### src/rtl/clock_pkg.sv
// Shared widths and BCD wrap limits for the time-of-day counter.
package clock_pkg;

    localparam int ONES_W    = 4;
    localparam int MS_TENS_W = 3;
    localparam int HR_TENS_W = 2;

    localparam int SEC_W = ONES_W + MS_TENS_W;
    localparam int MIN_W = ONES_W + MS_TENS_W;
    localparam int HR_W  = ONES_W + HR_TENS_W;

    localparam logic [SEC_W-1:0] SEC_MAX   = 7'h59;
    localparam logic [MIN_W-1:0] MIN_MAX   = 7'h59;
    localparam logic [HR_W-1:0]  HR_MAX_24 = 6'h23;
    localparam logic [HR_W-1:0]  HR_MAX_12 = 6'h12;

    typedef enum logic {
        MODE_RUN = 1'b0,
        MODE_SET = 1'b1
    } mode_e;

endpackage

### src/rtl/bcd_counter.sv
// Two-digit packed-BCD counter: wraps from i_wrap_val to i_base_val and flags the wrap on o_carry.
module bcd_counter #(
    parameter int                  TENS_W  = 3,
    parameter logic [TENS_W+3:0]   RST_VAL = '0
) (
    input  logic              clk,
    input  logic              reset_n,
    input  logic              i_inc,
    input  logic              i_clr,
    input  logic [TENS_W+3:0] i_wrap_val,
    input  logic [TENS_W+3:0] i_base_val,
    output logic [TENS_W+3:0] o_value,
    output logic              o_carry
);
    import clock_pkg::*;

    localparam logic [TENS_W-1:0] TENS_ONE = 1;

    logic [TENS_W+3:0] r_value;
    logic [TENS_W+3:0] w_next;
    logic [3:0]        w_ones;
    logic [TENS_W-1:0] w_tens;
    logic [TENS_W-1:0] w_max_tens;
    logic [TENS_W-1:0] w_tens_next;

    assign w_ones     = r_value[3:0];
    assign w_tens     = r_value[TENS_W+3:4];
    assign w_max_tens = i_wrap_val[TENS_W+3:4];

    // Out-of-range digits fold back to zero instead of sticking in an invalid code.
    always_comb begin
        w_tens_next = (w_tens >= w_max_tens) ? '0 : w_tens + TENS_ONE;
        w_next      = r_value;
        if (r_value == i_wrap_val) begin
            w_next = i_base_val;
        end else if (w_ones >= 4'd9) begin
            w_next = {w_tens_next, 4'd0};
        end else begin
            w_next = {w_tens, w_ones + 4'd1};
        end
    end

    always_ff @(posedge clk or negedge reset_n) begin
        if (!reset_n) begin
            r_value <= RST_VAL;
        end else if (i_clr) begin
            r_value <= '0;
        end else if (i_inc) begin
            r_value <= w_next;
        end
    end

    assign o_value = r_value;
    assign o_carry = i_inc && (r_value == i_wrap_val);

endmodule

### src/rtl/clock_register.sv
// Time-of-day counter fed by clock_divider ticks and set buttons; BCD hh:mm:ss out.
// Define CLOCK_REGISTER_12HR_EN for 12-hour counting with a pm output.
module clock_register
    import clock_pkg::*;
#(
    parameter int SYNC_STAGES = 2
) (
    input  logic             clk,
    input  logic             reset_n,
    input  logic             clk_1hz,
    input  logic             clk_set,
    input  logic             set_hours,
    input  logic             set_minutes,
    output logic [HR_W-1:0]  hours,
    output logic [MIN_W-1:0] minutes,
    output logic [SEC_W-1:0] seconds,
`ifdef CLOCK_REGISTER_12HR_EN
    output logic             pm,
`endif
    output logic             sec_tick
);

`ifdef CLOCK_REGISTER_12HR_EN
    localparam logic [HR_W-1:0] HR_WRAP = HR_MAX_12;
    localparam logic [HR_W-1:0] HR_BASE = 6'h01;
    localparam logic [HR_W-1:0] HR_RST  = 6'h12;
`else
    localparam logic [HR_W-1:0] HR_WRAP = HR_MAX_24;
    localparam logic [HR_W-1:0] HR_BASE = 6'h00;
    localparam logic [HR_W-1:0] HR_RST  = 6'h00;
`endif

    logic [SYNC_STAGES-1:0] r_sync_h;
    logic [SYNC_STAGES-1:0] r_sync_m;
    logic                   r_prev_1hz;
    logic                   r_prev_set;
    logic                   r_sec_tick;

    logic  w_sh, w_sm, w_tick_1hz, w_tick_set;
    logic  w_sec_inc, w_min_inc, w_hr_inc;
    logic  w_sec_carry, w_min_carry, w_hr_carry;
    mode_e w_mode;

    always_ff @(posedge clk or negedge reset_n) begin
        if (!reset_n) begin
            r_sync_h   <= '0;
            r_sync_m   <= '0;
            r_prev_1hz <= 1'b0;
            r_prev_set <= 1'b0;
        end else begin
            r_sync_h   <= {r_sync_h[SYNC_STAGES-2:0], set_hours};
            r_sync_m   <= {r_sync_m[SYNC_STAGES-2:0], set_minutes};
            r_prev_1hz <= clk_1hz;
            r_prev_set <= clk_set;
        end
    end

    assign w_sh       = r_sync_h[SYNC_STAGES-1];
    assign w_sm       = r_sync_m[SYNC_STAGES-1];
    assign w_tick_1hz = clk_1hz & ~r_prev_1hz;
    assign w_tick_set = clk_set & ~r_prev_set;
    assign w_mode     = (w_sh | w_sm) ? MODE_SET : MODE_RUN;

    // Setting never ripples carries between fields; each button drives its own field.
    assign w_sec_inc = (w_mode == MODE_RUN) && w_tick_1hz;
    assign w_min_inc = (w_mode == MODE_RUN) ? w_sec_carry : (w_tick_set && w_sm);
    assign w_hr_inc  = (w_mode == MODE_RUN) ? w_min_carry : (w_tick_set && w_sh);

    bcd_counter #(.TENS_W(MS_TENS_W), .RST_VAL(7'h00)) u_sec (
        .clk        (clk),
        .reset_n    (reset_n),
        .i_inc      (w_sec_inc),
        .i_clr      (w_mode == MODE_SET),
        .i_wrap_val (SEC_MAX),
        .i_base_val (7'h00),
        .o_value    (seconds),
        .o_carry    (w_sec_carry)
    );

    bcd_counter #(.TENS_W(MS_TENS_W), .RST_VAL(7'h00)) u_min (
        .clk        (clk),
        .reset_n    (reset_n),
        .i_inc      (w_min_inc),
        .i_clr      (1'b0),
        .i_wrap_val (MIN_MAX),
        .i_base_val (7'h00),
        .o_value    (minutes),
        .o_carry    (w_min_carry)
    );

    bcd_counter #(.TENS_W(HR_TENS_W), .RST_VAL(HR_RST)) u_hr (
        .clk        (clk),
        .reset_n    (reset_n),
        .i_inc      (w_hr_inc),
        .i_clr      (1'b0),
        .i_wrap_val (HR_WRAP),
        .i_base_val (HR_BASE),
        .o_value    (hours),
        .o_carry    (w_hr_carry)
    );

    // Any increment always changes its field, so the pulse only needs the enables.
    always_ff @(posedge clk or negedge reset_n) begin
        if (!reset_n) begin
            r_sec_tick <= 1'b0;
        end else begin
            r_sec_tick <= w_sec_inc | w_min_inc | w_hr_inc
                        | ((w_mode == MODE_SET) && (seconds != '0));
        end
    end

    assign sec_tick = r_sec_tick;

`ifdef CLOCK_REGISTER_12HR_EN
    logic r_pm;

    always_ff @(posedge clk or negedge reset_n) begin
        if (!reset_n) begin
            r_pm <= 1'b0;
        end else if (w_hr_inc && (hours == 6'h11)) begin
            r_pm <= ~r_pm;
        end
    end

    assign pm = r_pm;
`endif

    logic w_unused;
    assign w_unused = w_hr_carry;

endmodule

### config.mk
export PLATFORM = ihp-sg13g2
export DESIGN_NAME = clock_register
export DESIGN_NICKNAME = d
export VERILOG_FILES = /design/src/rtl/clock_pkg.sv /design/src/rtl/bcd_counter.sv /design/src/rtl/clock_register.sv
export SDC_FILE = /design/constraint.sdc
export NUM_CORES = 1
export LEC_CHECK = 0
export BUFFER_PORTS_ARGS = -buffer_cell sg13g2_buf_2
export CELL_PAD_IN_SITES_DETAIL_PLACEMENT = 2
export CELL_PAD_IN_SITES_GLOBAL_PLACEMENT = 2
export CORE_UTILIZATION = 39
export CTS_CLUSTER_SIZE = 5
export DETAILED_ROUTE_END_ITERATION = 8
export PLACE_DENSITY_LB_ADDON = 0.1
export SYNTH_ARGS = -nofsm -noshare
export SYNTH_HDL_FRONTEND = slang
export SYNTH_SLANG_ARGS = --single-unit
### constraint.sdc
create_clock -name clk -period 1.7 [get_ports clk]
set_input_delay 0.425 -clock clk [delete_from_list [all_inputs] [get_ports clk]]
set_output_delay 0.425 -clock clk [all_outputs]
set_load 0.005 [all_outputs]
---- Word-level counts from Yosys, hierarchy flattened ----
Cells that the tools add are included.
word-level totals
  logic and storage cells ................. 63
  input bits .............................. 6
  flip-flop bits (word level) ............. 27
cells by class
  reduce and logical (&&, ||, !) cells .... 14
  add/sub/neg operators ................... 6
  magnitude comparators ................... 6
  muxes and demuxes ....................... 14
  equal/unequal tests ..................... 3
  bitwise gates (word level) .............. 9
operators with widths
  operator                                     number
  two-way mux 7 bit                            6
  == test 7 bit, second input constant         2
  adder 4 x 1 -> 4 bit, second input constant  3
  >= comparator 4 bit, second input constant   3
  two-way mux 6 bit                            2
  nonzero test 7 bit                           1
  adder 3 x 1 -> 3 bit, second input constant  2
  == test 6 bit, second input constant         1
  >= comparator 3 bit, second input constant   2
  logical AND 1 bit                            6
  two-way mux 3 bit                            2
  AND reduction 2 bit                          3
  nonzero test 2 bit                           3
  OR 1 bit                                     4
  two-way mux 1 bit                            3
  NOT 1 bit                                    3
  nonzero test 3 bit                           1
  adder 2 x 1 -> 2 bit, second input constant  1
  AND 1 bit                                    2
  >= comparator 2 bit, second input constant   1
  two-way mux 2 bit                            1

---- Depth between registers and ports, before layout ----
Gate-level depths: netlist of run 1.
  word-level depth ........................ 10
  depth in mapped cells ................... 6

---- By module ----
Synthesis of run 1 repeated with hierarchy kept, for this count alone.
second synthesis, totals
  cells, all modules ...................... 251
  area, all modules ....................... 3,692.0 um^2
by module, submodules not included
  module                    times used  cells each  area each (um^2)
  bcd_counter at u_min ...  2           78          1,068.5
  bcd_counter at u_hr       1           71          1,046.9
  clock_register            1           24          508.0

---- Least setup slack after synthesis of run 1 ----
OpenSTA, ideal clock, no wires.
  path kind ............................... input to register
  start point ............................. input clk_1hz
  end point ............................... register u_hr.r_value[0], in the netlist u_hr.o_value[0]
  path slack .............................. 0.397 ns
  arrival ................................. 1.181 ns
  buffers on the path ..................... 0
  required time ........................... 1.578 ns
  stages on the path ...................... 5
  cells stage by stage .................... nor2b_2 -> nand4_1 -> or4_1 -> nand2_1 -> mux2_1
between the ends
  cells in the longest elaborated chain, start to end .. 6
ends and longest elaborated chain
  what                    RTL line              source
  start: declaration      clock_register.sv:10  input logic clk_1hz,
  AND 1 bit               clock_register.sv:60  assign w_tick_1hz = clk_1hz & ~r_prev_1hz;
  logical AND 1 bit       clock_register.sv:65  assign w_sec_inc = (w_mode == MODE_RUN) && w_tick_1hz;
  logical AND 1 bit       bcd_counter.sv:54     assign o_carry = i_inc && (r_value == i_wrap_val);
  two-way mux 1 bit       clock_register.sv:66  assign w_min_inc = (w_mode == MODE_RUN) ? w_sec_carry : (w_tick_set && w_sm);
  logical AND 1 bit       bcd_counter.sv:54
  two-way mux 1 bit       clock_register.sv:67  assign w_hr_inc = (w_mode == MODE_RUN) ? w_min_carry : (w_tick_set && w_sh);
  end signal: assignment  bcd_counter.sv:49     r_value <= w_next;
  end: declaration        bcd_counter.sv:19     logic [TENS_W+3:0] r_value;
Every way passes these cells.
A chain may end at the register's enable or synchronous reset.

---- Worst setup path after layout of run 1 ----
Same ends and word-level chain as after synthesis.

==> key figures, run 1 <==
Worst setup path
  • Critical-path cell list: buf_2 > nor2b_2 > nand4_1 > or4_1 > nand2_1 > mux2_1
  • Worst setup EP type: register
  • Startpoint types: input pin
  • CP startpoint: clk_1hz
  • Slowest stage delay, CP: 300 ps
  • Flop-to-flop setup slack: 430 ps
  • CP arrival: 1400 ps
  • Setup CP Type: input pin to register
  • CP required: 1780 ps
  • Crit-path slowest cell: or4_1
  • Critical Path Fanout Max: 5
  • Reg-to-Reg Start: u_sec.o_value[2]

Place
  • Placed Cells: 184
  • Setup WS pre-CTS: 180 ps
  • Routability Congestion: 0.489
  • HPWL after DPL: 4220 µm
  • IO buf count: 26

Drt
  • Overall routed net length: 5470 µm
  • Metal2 wire length: 3010 µm
  • Metal4 wire length: 89 µm
  • Wirelength per Cell: 28.8 µm
  • Post-route ant nets: 0
  • DR vias/cell: 6.69
  • Drt first-iter violations: 44
  • Total number of vias: 1272
  • Residual DRC count: 0
  • DRT Pass-1 Iters: 4
  • Metal3 routed WL: 2370 µm

Clock tree
  • H-tree depth: 2
  • Clock buffer depth: 2
  • Clk Latency, worst-skew pair: 190 ps
  • Post-CTS sizing: 0
  • Clock-pin slew on the worst setup and hold paths: 50 ps
  • CTS hold repair buffers: 0
  • Post-CTS Setup Bufs: 0
  • CTS Root Cell: buf_4
  • CTS tree: done
  • CTS Sinks: 27
  • Num CTS Buffers: 5

Finish
  • Final #Nets: 197
  • Post-route insts no fill: 190
  • Fraction of layout cells with a size suffix above 1: 0.179
  • Antenna Cells: 0
  • Synthesis-to-finish area growth: 13.8%

STA
  • Post-route setup TNS: 0 ps
  • Hold_ws: 199 ps
  • Slew Limit Headroom: 0.901
  • Fin Clk Skew: 6.29 ps
  • Worst-Margin Slew: 248 ps
  • Period utilization: 0.779
  • FMAX: 0.755 GHz
  • Worst setup margin: 375 ps
  • Pins over their fanout limit: 0
  • Fin crit period: 1320 ps
  • Endpoints failing hold: 0
  • Max-slew violations: 0
  • Final setup viols: 0
  • RSZ-0062 raised after global routing: false

Global routing
  • Initial antenna violation count: 0
  • Vias in the first global route: 1368
  • Metal4 Usage GRT: 0.00175
  • GRT overflow: 0
  • Grt peak-use layer: Metal2
  • GR Metal3 Demand/Resource: 0.0909
  • GRT Overall Usage: 0.0586
  • Largest net degree at the start of global routing: 9
  • First-pass GRT wire length: 8980 µm
  • Metal2 Usage GRT: 0.150

Power
  • Worst vdd ir: 3.60 mV
  • Lkg Pwr: 0.203 µW
  • Total power: 1650 µW
  • Power density cells: 576 mW/mm²

Floorplanning
  • Die width: 115 µm
  • Site Rows: 20
  • I/O pins: 27
  • Tap cells: 0
  • Core area: 0.00602 mm²
  • Chip Height: 115 µm
  • Starting Density: 0.417
  • Full die area: 0.0133 mm²

Yosys
  • Mean Syn Cell Area: 16.5 µm²
  • Cells after Synth: 152
  • Yosys cell types: 29
  • Count leader, synth: dfrbpq_1
  • Cell area after synthesis: 0.00251 mm²
  • Top cells by area, synth: dfrbpq_1 (53%), o21ai_1 (8.7%), a21oi_1 (4.7%)
  • Syn Nets: 158
  • Area leader, netlist: dfrbpq_1
  • Share of the synthesized area in the top cell type: 0.526
  • YS warnings: 1
  • Top cells by instance count after synthesis: dfrbpq_1 (27), o21ai_1 (24), a21oi_1 (13), nor2_1 (13), inv_1 (8)
  • Sequential area share after synthesis: 0.526
  • Flops & latches, synth: 27
  • Main synth FF type: dfrbpq_1

Run status
  • Outcome: finished, final reports clean

Hold path
  • Hold path startpoint: r_sync_m[0]
  • Worst hold-check path type: register to register

Run
  • Total of max-cap violations: 0
## flip-flops by register name, summed over array words and instances (netlist names)
register	cells
u_sec.o_value	7
r_prev_1hz	1
u_hr.o_value	6
r_sync_m	2
sec_tick	1
u_min.o_value	7
r_prev_set	1
r_sync_h	2
## path summary, 6_finish.rpt
| kind | endpoint | depth (start not counted) |
|---|---|---|
| worst max-delay path | u_hr.o_value[0] | 6 |
| worst min-delay path | r_sync_m[1] | 0 |
| worst max register to register | u_hr.o_value[0] | 5 |
| worst min register to register | r_sync_m[1] | 0 |
| max in group asynchronous | u_sec.o_value[5] | 2 |
| min in group asynchronous | r_sync_m[0] | 1 |
## through the flow
stage / cell area (µm²) / util
after floorplan: 2510 / -
after global placement: 2780 / 0.462
after detailed placement: 2780 / 0.462
after CTS: 2860 / 0.475
after global routing: 2860 / 0.475
final: 2860 / 0.475
## report_power, final
group | total [µW] | switching [µW] | internal (µW)
clock | 239 | 128 | 111
combinational | 307 | 156 | 151
sequential | 1100 | 107 | 996
## metal layers
layer / vias up / share of wire
Metal5: - / 0
Metal4: 0 / 0.016
Metal3: 14 / 0.43
Metal2: 612 / 0.55
Metal1: 646 / -
## final cells by class
type	count	area (µm²)
multi-input combinational	112	1100
timing repair buffer	37	316
fill	408	3160
clock buffer	5	72.6
inverter	8	43.5
sequential	27	1320
clock inverter	1	5.44
## critical path, delay by kind of cell
family | cells | cell delay, ps
AND/OR/NAND/NOR | 4 | 740
buffers and inverters | 1 | 70
multiplexers | 1 | 170
## placed cells by master (no fill, tap or decap)
| cell type | count |
|---|---|
| dfrbpq_1 | 27 |
| buf_2 | 26 |
| o21ai_1 | 24 |
| nor2_1 | 13 |
| a21oi_1 | 13 |
| buf_1 | 11 |
| inv_1 | 9 |
| nor2b_1 | 7 |
| nand2_1 | 7 |
| nor3_1 | 6 |
| nand4_1 | 5 |
| a22oi_1 | 5 |
| buf_4 | 5 |
| nand2b_1 | 4 |
| nand3_1 | 4 |
| nand3b_1 | 3 |
| nor4_1 | 3 |
| mux2_1 | 3 |
| or4_1 | 2 |
| or2_1 | 2 |
| a21o_1 | 2 |
| and4_1 | 2 |
| nor2b_2 | 1 |
| nor2_2 | 1 |
| or3_1 | 1 |
| nor4_2 | 1 |
| and2_1 | 1 |
| and3_1 | 1 |
| a221oi_1 | 1 |
## cells by family after synthesis
family / count (synthesis) / synth area share
simple gates: 64 / 0.245
compound gates: 45 / 0.171
flops: 27 / 0.526
mux: 3 / 0.0216
buf+inv: 13 / 0.0361
Note: power is estimated with default switching activity, not from simulation.
==> run 2, diff against run 1 <==
--- a/config.mk
+++ b/config.mk
@@ -5,10 +5,11 @@
 export SDC_FILE = /design/constraint.sdc
 export NUM_CORES = 1
 export LEC_CHECK = 0
+export ABC_AREA = 1
 export BUFFER_PORTS_ARGS = -buffer_cell sg13g2_buf_2
 export CELL_PAD_IN_SITES_DETAIL_PLACEMENT = 2
 export CELL_PAD_IN_SITES_GLOBAL_PLACEMENT = 2
-export CORE_UTILIZATION = 39
+export CORE_UTILIZATION = 35
 export CTS_CLUSTER_SIZE = 5
 export DETAILED_ROUTE_END_ITERATION = 8
 export PLACE_DENSITY_LB_ADDON = 0.1
==> constraint.sdc (replaced) <==
create_clock -name clk -period 1.35 [get_ports clk]
set_input_delay 0.3375 -clock clk [delete_from_list [all_inputs] [get_ports clk]]
set_output_delay 0.3375 -clock clk [all_outputs]
set_load 0.005 [all_outputs]
==> run 2 against run 1 <==
Synthesized area is 3.9% lower. Non-clock buffer count fell by 6. Core utilization fell by 5.6 points. Setup slack got worse by 160 ps. Critical path depth increased by 5. Via count fell by 12%. Sequential share of layout area rose by 2.0 points. Critical endpoint is now u_hr.o_value[1]. Largest cell class unchanged. Largest power group unchanged. Highest routed layer unchanged.
==> key figures, run 2 <==
Run status
  • Outcome: finished, final reports clean

Place
  • Routability Congestion: 0.476
  • HPWL after DPL: 3880 µm
  • IO buf count: 26
  • Placed Area: 0.00267 mm²

Drt
  • Residual DRC count: 0
  • DR vias/cell: 5.81
  • Post-route ant nets: 0
  • Total number of vias: 1115
  • DRT Pass-1 Iters: 4
  • Drt first-iter violations: 51
  • Overall routed net length: 4840 µm
  • Wirelength per Cell: 25.2 µm

Finish
  • Most frequent cells in the layout: dfrbpq_1 (27), buf_2 (26), nand2_1 (25)
  • Synthesis-to-finish area growth: 13.5%
  • Final #Nets: 199
  • Fraction of layout cells with a size suffix above 1: 0.240
  • Fin area: 0.00274 mm²
  • Antenna Cells: 0
  • Commonest non-fill, non-tap cell in the layout: dfrbpq_1

Hold path
  • Hold Path End: r_sync_m[1]
  • Worst hold-check path type: register to register
  • Hold path startpoint: r_sync_m[0]
  • Worst Hold Depth: 0

Yosys
  • Top cells by area, synth: dfrbpq_1 (55%), nand2_1 (7.5%), a21oi_1 (5.3%)
  • Syn Nets: 162
  • Area leader, netlist: dfrbpq_1
  • YS warnings: 1
  • Flops & latches, synth: 27
  • Cells after Synth: 156
  • Mean Syn Cell Area: 15.5 µm²
  • Cell area after synthesis: 0.00242 mm²
  • Yosys cell types: 22
  • Top cells by instance count after synthesis: dfrbpq_1 (27), nand2_1 (25), inv_1 (19)
  • Main synth FF type: dfrbpq_1
  • Count leader, synth: dfrbpq_1
  • Share of the synthesized area in the top cell type: 0.547
  • Sequential area share after synthesis: 0.547

Floorplanning
  • Die width: 118 µm
  • Chip Height: 118 µm
  • I/O pins: 27
  • Site Rows: 21
  • Core area: 0.00655 mm²
  • Tap cells: 0
  • Starting Density: 0.369
  • Full die area: 0.0139 mm²

Global routing
  • Largest net degree at the start of global routing: 9
  • GRT Overall Usage: 0.0508
  • First-pass GRT wire length: 7990 µm
  • GRT overflow: 0
  • Initial antenna violation count: 0
  • Vias in the first global route: 1253

STA
  • FMAX: 0.881 GHz
  • Worst-Margin Slew: 241 ps
  • Max-slew violations: 0
  • Final setup viols: 0
  • Fin crit period: 1140 ps
  • Slew Limit Headroom: 0.904
  • Post-route setup TNS: 0 ps
  • RSZ-0062 raised after global routing: false
  • Fin Clk Skew: 8.12 ps
  • Pins over their fanout limit: 0
  • Endpoints failing hold: 0
  • Period utilization: 0.841

Worst setup path
  • Critical Path Fanout Max: 8
  • Setup CP Type: register to register
  • CP arrival: 1210 ps
  • Reg-to-Reg Start: u_sec.o_value[6]
  • CP required: 1420 ps
  • Startpoint types: register
  • Flop-to-flop setup slack: 210 ps
  • Register-to-Register Path Depth: 11
  • Worst setup EP type: register
  • R2r endpoint: u_hr.o_value[1]

Power
  • Worst vdd ir: 4.94 mV
  • Power density cells: 793 mW/mm²
  • Total power: 2180 µW
  • Lkg Pwr: 0.240 µW

Clock tree
  • Post-CTS Setup Bufs: 0
  • CTS Sinks: 27
  • H-tree depth: 2
  • CTS tree: done
  • CTS hold repair buffers: 0
  • Num CTS Buffers: 5
  • Clock buffer depth: 2
  • Clk Latency, worst-skew pair: 200 ps
  • CTS Root Cell: buf_4
  • Clock-pin slew on the worst setup and hold paths: 50 ps
  • Post-CTS sizing: 0

Run
  • Total of max-cap violations: 0
==> run 2: changes by cell type after synthesis, moves of 3 or more <==
cell,previous run,this run
nand2_2,0,6
nor2b_1,7,0
a22oi_1,5,2
inv_1,8,19
o21ai_1,24,13
mux2_1,3,0
nand4_1,5,2
nand2_1,7,25
nand3_1,4,10
nor2_2,1,5
==> run 2: how the worst max path moves through the flow <==
| stage | from | end | depth (start not counted) | slack (ps) |
|---|---|---|---|---|
| after global placement | clk_1hz | u_hr.o_value[0] | 10 | 210 |
| after detailed placement | clk_1hz | u_hr.o_value[1] | 10 | 160 |
| final | u_sec.o_value[6] | u_hr.o_value[1] | 11 | 210 |
| after floorplan | clk_1hz | u_hr.o_value[4] | 9 | 360 |
| after CTS | u_sec.o_value[6] | u_hr.o_value[1] | 11 | 180 |
| after global routing | u_sec.o_value[6] | u_hr.o_value[1] | 11 | 50 |
==> run 2: routing by layer <==
layer / up-vias / part of all wire / global-route usage / wire, µm
Metal2: 502 / 0.58 / 0.136 / 2820
Metal1: 604 / - / - / -
Metal5: - / 0 / 0 / 0
Metal3: 9 / 0.41 / 0.0751 / 2000
Metal4: 0 / 0.0058 / 0 / 28
==> run 2: per-stage QoR <==
stage	worst slack, ps	util	std cells	hold slack, ps
final	214	0.419	192	197
after CTS	182	0.419	192	199
after detailed placement	159	0.407	186	185
after global routing	53.7	0.419	192	201
after global placement	208	0.407	186	185
after floorplan	363	-	156	184
==> run 2: where the power goes <==
group | switching (µW) | internal, µW
Combinational | 248 | 196
Sequential | 119 | 1300
Clock | 170 | 139
==> run 2: critical path, cell delays in order, from the launching register on <==
cell	delay, ps
dfrbpq_1	260
inv_4	50
nor2_2	60
nand2_2	60
nor2_2	70
nand2_2	60
nand2_2	40
nand2_2	60
nand2_2	60
buf_1	160
nor2_1	70
a21oi_1	70
==> run 2: kinds of logic (layout without fill, tap and decap cells) <==
group / after synthesis / in the layout / share of synthesized area
AND/OR/NAND/NOR: 75 / 75 / 0.266
AO/OA/AOI/OAI: 30 / 30 / 0.116
flip-flops: 27 / 27 / 0.547
buffers and inverters: 23 / 59 / 0.0646
XOR/XNOR: 1 / 1 / 0.00601
==> run 2: cell type report <==
type	instances	area, µm²
Inverter	22	132
Fill cell	468	3810
Clock inverter	1	5.44
Clock buffer	5	72.6
Sequential cell	27	1320
Timing Repair Buffer	31	272
Multi-Input combinational cell	106	938
